### config.mk
export PLATFORM = ihp-sg13g2
export DESIGN_NAME = mem_arbiter
export DESIGN_NICKNAME = d
export VERILOG_FILES = /design/src/rtl/mem_arbiter.sv
export SDC_FILE = /design/constraint.sdc
export NUM_CORES = 1
export LEC_CHECK = 0
export ABC_CLOCK_PERIOD_IN_PS = 3940
export BUFFER_PORTS_ARGS = -buffer_cell sg13g2_buf_2
export CAP_MARGIN = 25
export CORE_MARGIN = 18
export CORE_UTILIZATION = 45
export CTS_BUF_LIST = sg13g2_buf_16
export CTS_CLUSTER_DIAMETER = 30
export CTS_CLUSTER_SIZE = 8
export DETAILED_ROUTE_END_ITERATION = 10
export GPL_TIMING_DRIVEN = 0
export PLACE_DENSITY = 0.76
export RECOVER_POWER = 100
export SYNTH_ARGS = -nofsm -noshare
export SYNTH_HDL_FRONTEND = slang
export SYNTH_SLANG_ARGS = --single-unit
### constraint.sdc
create_clock -name clk -period 3.94 [get_ports clk]
set_input_delay 0.788 -clock clk [delete_from_list [all_inputs] [get_ports clk]]
set_output_delay 0.788 -clock clk [all_outputs]
set_load 0.01 [all_outputs]
### src/rtl/mem_arbiter.sv
// rtl/mem_arbiter.sv - two-port (fetch/data) arbiter onto a single physical memory controller
// Data port has priority; a starvation counter forces a fetch grant after STARVE_LIMIT data wins.
module mem_arbiter #(
   parameter int STARVE_LIMIT = 4
) (
   input  logic        clk,
   input  logic        rst,
   input  logic        instr_req,
   input  logic [31:0] instr_addr,
   output logic [31:0] instr_data,
   output logic        instr_ready,
   input  logic        data_req,
   input  logic        data_is_write,
   input  logic [31:0] data_addr,
   input  logic [31:0] data_wdata,
   output logic [31:0] data_rdata,
   output logic        data_ready,
   output logic        dev_mem_start,
   output logic [31:0] dev_mem_addr,
   output logic [31:0] dev_mem_data_out,
   output logic        dev_mem_is_write,
   input  logic [31:0] dev_mem_data_in,
   input  logic        dev_mem_busy
);

   typedef enum logic [1:0] {IDLE, ISSUE, WAIT, RESP} state_t;

   localparam logic [2:0] LIMIT = 3'(STARVE_LIMIT);

   state_t     state;
   logic       owner_instr;
   logic [2:0] starve_cnt;
   logic       grant_data;
   logic       grant_instr;

   always_comb begin
      grant_data  = 1'b0;
      grant_instr = 1'b0;
      if (data_req && !(instr_req && starve_cnt == LIMIT))
         grant_data = 1'b1;
      else if (instr_req)
         grant_instr = 1'b1;
   end

   always_ff @(posedge clk or posedge rst) begin
      if (rst) begin
         state            <= IDLE;
         owner_instr      <= 1'b0;
         starve_cnt       <= 3'd0;
         instr_data       <= 32'd0;
         instr_ready      <= 1'b0;
         data_rdata       <= 32'd0;
         data_ready       <= 1'b0;
         dev_mem_start    <= 1'b0;
         dev_mem_addr     <= 32'd0;
         dev_mem_data_out <= 32'd0;
         dev_mem_is_write <= 1'b0;
      end else begin
         dev_mem_start <= 1'b0;
         instr_ready   <= 1'b0;
         data_ready    <= 1'b0;
         case (state)
            IDLE: begin
               if (grant_data) begin
                  owner_instr      <= 1'b0;
                  dev_mem_addr     <= data_addr;
                  dev_mem_data_out <= data_wdata;
                  dev_mem_is_write <= data_is_write;
                  dev_mem_start    <= 1'b1;
                  state            <= ISSUE;
                  // Only a loss while the fetch port is actually waiting counts as starvation
                  if (instr_req && starve_cnt < LIMIT)
                     starve_cnt <= starve_cnt + 3'd1;
               end else if (grant_instr) begin
                  owner_instr      <= 1'b1;
                  dev_mem_addr     <= instr_addr;
                  dev_mem_data_out <= 32'd0;
                  dev_mem_is_write <= 1'b0;
                  dev_mem_start    <= 1'b1;
                  starve_cnt       <= 3'd0;
                  state            <= ISSUE;
               end
            end
            ISSUE: state <= WAIT;
            WAIT: begin
               if (!dev_mem_busy) begin
                  if (owner_instr) begin
                     instr_data  <= dev_mem_data_in;
                     instr_ready <= 1'b1;
                  end else begin
                     if (!dev_mem_is_write)
                        data_rdata <= dev_mem_data_in;
                     data_ready <= 1'b1;
                  end
                  state <= RESP;
               end
            end
            RESP: state <= IDLE;
            default: state <= IDLE;
         endcase
      end
   end

endmodule

==> flow_summary.yaml, run 1 <==
outcome:
  status: "complete, but fails checks"
  violations: "fanout limit"
synthesis:
  synth_largest_area_cell: "dfrbpq_1"
  syn_inst: 426
  ys_seq_area_share_pct: 62.3
  yosysWarnings: 1
  synth_fp_nets: 560
  avgSynthCellArea_um2: 25.5
  syn_area_um2: 10900
  ys_ff_latch: 138
  yosysUniqueCellTypes: 23
  synth_top_area_share_pct: 62.3
  synthTopCellsByArea: "dfrbpq_1 62%, mux2_1 21%, nand2_1 4.7%"
cells_and_area:
  regArea_um2: 6760
  layout.nets: 924
  final_cell_mix: "202 x buf_1, 138 x dfrbpq_1, 132 x buf_2, 128 x mux2_1, 70 x nand2_1"
  multi_input_area_um2: 3350
  syn2layout_area_growth_pct: 40.8
  drive_gt1_share_pct: 23.4
  fin_util_pct: 65.2
  fill_cells: 1123
  layout_commonest_cell: "buf_1"
  n_antenna_cell: 0
worst_setup_path:
  critPathTopFamily: "buffers and inverters"
  worstSetupPathType: "in -> reg"
  path_buf_inv: 6
  crit_top_cell: "buf_1"
  critPathCaptureType: "register"
  path_cells: "buf_1 -> nand2_1 -> o21ai_1 -> buf_1 -> dlygate4sd3_1 -> buf_1 -> buf_1 -> buf_1 -> o21ai_1"
  path_max_fanout: 8
  critPathArrivalTime_ps: 2470
  slowest_stage: "dlygate4sd3_1"
  worstPathRequired_ps: 4090
  cpPeakStageDelay_ps: 480
  startpoint_type: "input pin"
cts:
  clock_path_buffers: 3
  cts_buffers: 49
  cts_tree: "done"
  postCtsSetupBuffers: 0
  cts_sinks: 138
  cts_resized: 0
  root_buffer: "buf_16"
  cts_htree_levels: 5
  clk_latency_ps: 280
  cts_hold_buf: 0
  clk_pin_slew_ps: 20
timing:
  rsz0062_at_grt: "no"
  max_slew.worst_pin.slew_ps: 258
  finalSetupViolCount: 0
  max_freq_mhz: 431
  skew_ps: 7.42
  finalHoldViolations: 0
  max_slew_margin_pct: 89.7
  layout_min_cycle_time_ps: 2320
  slew_viol_final: 0
  drv_fanout: 1
  min_period_over_period_pct: 58.9
placement:
  port_buffers: 265
  gp_congestion: 0.610
  place_hpwl_um: 20500
pwr:
  internal_power_w: 0.00540
  p_sw_w: 0.00156
  power_frac_comb_pct: 20.9
  p_clk_share_pct: 34.7
  leakage_nw: 647
  vdd_ir_drop_max_v: 0.00603
  powerDensity_nw_per_um2: 456
  p_sw_share_pct: 22.5
  p_total_w: 0.00697
  p_seq_share_pct: 44.4
global_routing:
  grt_usage_pct: 9.25
  grt_max_degree: 17
  grt_antenna_before_repair: 0
  grt_pass1_vias: 4996
  grt_overflow_total: 0
  grt_first_pass_wirelength_um: 38100
drt:
  drtIter0Drc: 150
  wl_per_cell_um: 32.1
  vias_per_cell: 5.63
  drt-pass1-iter-count: 4
  vias: 4491
  drc: 0
  ant_nets: 0
  wl_um: 25600
die:
  row_count: 40
  well_tap_count: 0
  fp.dieH_um: 191
  dieArea_um2: 36600
  core_area_um2: 23400
  initial_utilization_pct: 46.3
  die_w_um: 191
  ios: 266
run:
  drv_cap: 0
hold_path:
  worstHoldPathType: "reg -> reg"
[power groups by stage]
stage | combinational (W) | sequential [W] | clock, W
after global placement | 0.00164 | 0.00311 | 0
final | 0.00146 | 0.00310 | 0.00242
after detailed placement | 0.00171 | 0.00311 | 0
after CTS | 0.00171 | 0.00311 | 0.00243
after global routing | 0.00159 | 0.00315 | 0.00251
after floorplan | 0.000797 | 0.00321 | 0
[stage by stage]
step           area, µm²  cells  setup WS [ps]  hold slack [ps]  TNS, ps
6_report           15300    798           1620              278        0
3_3_place_gp       13300    691           -187              271   -21320
4_1_cts            15900    798           1890              273        0
3_5_place_dp       13600    739           1610              278        0
5_1_grt            15300    798           1490              294        0
2_1_floorplan      10900    426            588              261        0
[layer usage]
layer	up-vias	wire, µm	track usage [%]
Metal2	2122	13000	21.6
Metal5	-	7	0
Metal1	2322	-	-
Metal4	3	164	0
Metal3	44	12400	15.9
[cells by family after synthesis]
| group | Yosys count | synth area share (%) |
|---|---|---|
| and+or+nand+nor | 84 | 5.95 |
| buffers and inverters | 34 | 6.82 |
| muxes | 128 | 21.4 |
| AOI/OAI and AO/OA | 41 | 3.46 |
| DFF | 138 | 62.3 |
| xor gates and xnor gates | 1 | 0.134 |
[worst paths after layout]
path                                      start                    to  slack (ps)  cells past startpoint
max                                   instr_req   dev_mem_data_out[6]        1620                      9
min                        dev_mem_data_out[10]  dev_mem_data_out[10]         280                      2
max reg2reg                       starve_cnt[0]   dev_mem_data_out[6]        1960                      8
min reg2reg                dev_mem_data_out[10]  dev_mem_data_out[10]         280                      2
max in group asynchronous                   rst      dev_mem_addr[26]        2370                      5
min in group asynchronous                   rst   dev_mem_data_out[3]        1000                      3
[area by class of cell]
class	count	area share, %
buffer	28	2.36
clock buffer	49	14.5
clock inverter	10	0.356
inverter	6	0.214
multi-input combinational	254	21.9
sequential	138	44.2
timing repair buffer	313	16.4
[synthesized netlist by cell type]
library cell and count:
nand2_1 70, inv_4 1, buf_1 3, buf_16 7
o21ai_1 38, or2_1 1, buf_2 3, mux2_1 128
nand3_1 2, nand2b_2 1, a22oi_1 2, and2_1 1
buf_8 13, nor2_2 1, nor3_2 1, nor2b_2 1
a21oi_1 1, nand2b_1 2, dfrbpq_1 138, xor2_1 1
nor2_1 4, buf_4 2, inv_1 5
[sequential cells by signal, summed over array words and instances (netlist names)]
register and count:
dev_mem_start 1, dev_mem_is_write 1, dev_mem_data_out 32, data_rdata 32, instr_ready 1, instr_data 32
dev_mem_addr 32, starve_cnt 3, owner_instr 1, data_ready 1, state 2
[worst min-delay path: stages, from the launching register on]
cell,delay [ps]
dfrbpq_1,170
nand2_1,40
o21ai_1,40
(Power assumes the default switching activity.)
==> inputs of run 2 (changes only) <==
Settings changed: ABC_AREA from default to 1, ABC_CLOCK_PERIOD_IN_PS 3940 to 2050, PLACE_DENSITY 0.76 to 0.78.
Clock period 3.94 ns to 2.05 ns, I/O delays scaled along.
==> run 2 against run 1 <==
  * The run still ends with fanout limit unresolved
  * Clock skew shrank 3.2 ps
  * Worst setup slack lost 1200 ps
  * Sequential share of layout area fell by 1.9 points
==> flow_summary.yaml, run 2 <==
worst_setup_path:
  worstSetupPathType: "in -> reg"
  crit_top_cell: "buf_1"
  critPathCaptureType: "register"
  cpPeakStageDelay_ps: 200
  path_max_fanout: 8
  path_cells: "buf_8 -> buf_1 -> o21ai_1 -> buf_1 -> inv_4 -> buf_1 -> buf_1 -> buf_1 -> buf_1 -> o21ai_1"
  critPathArrivalTime_ps: 1790
  worstPathRequired_ps: 2210
  slowest_stage: "buf_1"
  startpoint_type: "input pin"
timing:
  max_freq_mhz: 613
  layout_min_cycle_time_ps: 1630
  min_period_over_period_pct: 79.6
  setup_tns_ps: 0
  max_slew_margin_pct: 89.5
  max_slew.worst_pin.slew_ps: 262
  finalHoldViolations: 0
  drv_fanout: 1
  skew_ps: 4.26
  rsz0062_at_grt: "no"
  whs_ps: 282
  worst_slack_ps: 417
  slew_viol_final: 0
  finalSetupViolCount: 0
cells_and_area:
  layout_commonest_cell: "buf_1"
  layout.nets: 1207
  syn2layout_area_growth_pct: 42.3
  final_cell_mix: "222 x buf_1, 175 x nand2_1, 148 x inv_1, 138 x dfrbpq_1, 136 x buf_2"
  fill_cells: 1288
  n_antenna_cell: 0
  drive_gt1_share_pct: 20.4
  instances_no_fill: 1081
synthesis:
  yosysWarnings: 1
  synth_top_area_share_pct: 60.3
  dominantRegCellSynth: "dfrbpq_1"
  ys_top_cells_by_count: "169 x nand2_1, 138 x dfrbpq_1, 138 x inv_1"
  avgSynthCellArea_um2: 16.1
  yosysUniqueCellTypes: 20
  synth_largest_area_cell: "dfrbpq_1"
  yosysMostFrequentCell: "nand2_1"
  synthTopCellsByArea: "dfrbpq_1 60%, nand2_1 11%, o21ai_1 8.0%"
  syn_area_um2: 11200
  ys_ff_latch: 138
  synth_fp_nets: 832
  syn_inst: 698
  ys_seq_area_share_pct: 60.3
pwr:
  internal_power_w: 0.00979
  p_clk_share_pct: 36.0
  power_frac_comb_pct: 19.6
  p_sw_share_pct: 24.1
  p_seq_share_pct: 44.4
  leakage_nw: 644
  p_total_w: 0.0129
  powerDensity_nw_per_um2: 809
  p_sw_w: 0.00312
  vdd_ir_drop_max_v: 0.0149
run:
  drv_cap: 0
global_routing:
  grt_overflow_total: 0
  grt_pass1_vias: 6068
  grt_antenna_before_repair: 0
  grt_usage_pct: 10.2
  grt_max_degree: 17
  grt_first_pass_wirelength_um: 42800
placement:
  port_buffers: 264
  place_hpwl_um: 22500
  gp_congestion: 0.583
  dp_slack_ps: 224
  placedCellCount: 1022
die:
  die_w_um: 194
  fp.dieH_um: 194
  core_area_um2: 24400
  initial_utilization_pct: 46.0
  row_count: 41
  dieArea_um2: 37600
  well_tap_count: 0
  ios: 266
drt:
  drc: 0
  vias_per_cell: 5.20
  ant_nets: 0
  wl_um: 29000
  drt-pass1-iter-count: 4
  vias: 5625
  wl_per_cell_um: 26.8
  drtIter0Drc: 286
outcome:
  status: "complete, but fails checks"
  violations: "fanout limit"
cts:
  cts_sinks: 138
  clk_pin_slew_ps: 20
  postCtsSetupBuffers: 0
  cts_buffers: 49
  cts_resized: 0
  clk_latency_ps: 290
  cts_hold_buf: 0
  cts_tree: "done"
  root_buffer: "buf_16"
  cts_htree_levels: 5
  clock_path_buffers: 3
hold_path:
  worstHoldPathType: "reg -> reg"
[run 2: changes by cell type in the layout (fill, tap and decap cells not counted), sizes merged, moves of 2 or more]
| cell | change |
|---|---|
| inv | +133 |
| nand2 | +132 |
| mux2 | -128 |
| nand3 | +66 |
| o21ai | +61 |
| buf | +25 |
| dlygate4sd3 | -2 |
| nand2b | -2 |
| nor2 | -2 |
| nor3 | +2 |
[run 2: path summary, 6_finish.rpt]
path / start / endpoint / slack [ps] / depth (start not counted)
worst min-delay path: instr_data[7] / instr_data[7] / 280 / 2
min in group asynchronous: rst / dev_mem_addr[29] / 530 / 3
worst min register to register: instr_data[7] / instr_data[7] / 280 / 2
worst max register to register: state[1] / data_rdata[7] / 490 / 9
max in group asynchronous: rst / data_rdata[15] / 730 / 6
worst max-delay path: data_req / dev_mem_data_out[23] / 420 / 10
[run 2: power groups by stage]
stage / sequential, W / combinational (W) / clock [W]
after floorplan: 0.00594 / 0.00113 / 0
after global placement: 0.00574 / 0.00268 / 0
after detailed placement: 0.00574 / 0.00286 / 0
after CTS: 0.00575 / 0.00286 / 0.00468
after global routing: 0.00581 / 0.00283 / 0.00482
final: 0.00573 / 0.00253 / 0.00465
[run 2: layout make-up]
class	count	area (µm²)	share of cell area [%]
clock buffers	49	2220	13.9
inverters	139	762	4.77
flip-flops and latches	138	6760	42.4
clock inverters	10	54.4	0.341
repair buffers	324	2590	16.2
multi-input cells	381	3200	20.1
plain buffers	40	368	2.31
[run 2: routing by layer]
| layer | track usage (%) | vias to the layer above | routed length, µm |
|---|---|---|---|
| Metal1 | - | 3020 | - |
| Metal2 | 24.5 | 2518 | 15300 |
| Metal3 | 16.6 | 87 | 13100 |
| Metal4 | 0.486 | 0 | 620 |
| Metal5 | 0 | - | 0 |
[run 2: worst max-delay path, delay by kind of cell]
family	cells	cell delay, ps
buf+inv	8	1160
compound gates	2	210
[run 2: cells by family after synthesis]
| family | Yosys count | share of synthesized area [%] |
|---|---|---|
| buf+inv | 179 | 10.9 |
| flops | 138 | 60.3 |
| compound gates | 100 | 8.10 |
| xor+xnor | 2 | 0.259 |
| simple gates | 279 | 20.4 |
[run 2: metrics by stage]
step | instance area (µm²) | util, %
6_report | 16000 | 65.4
3_5_place_dp | 14000 | 57.6
4_1_cts | 16300 | 66.9
5_1_grt | 16000 | 65.4
3_3_place_gp | 13600 | 55.8
2_1_floorplan | 11200 | -
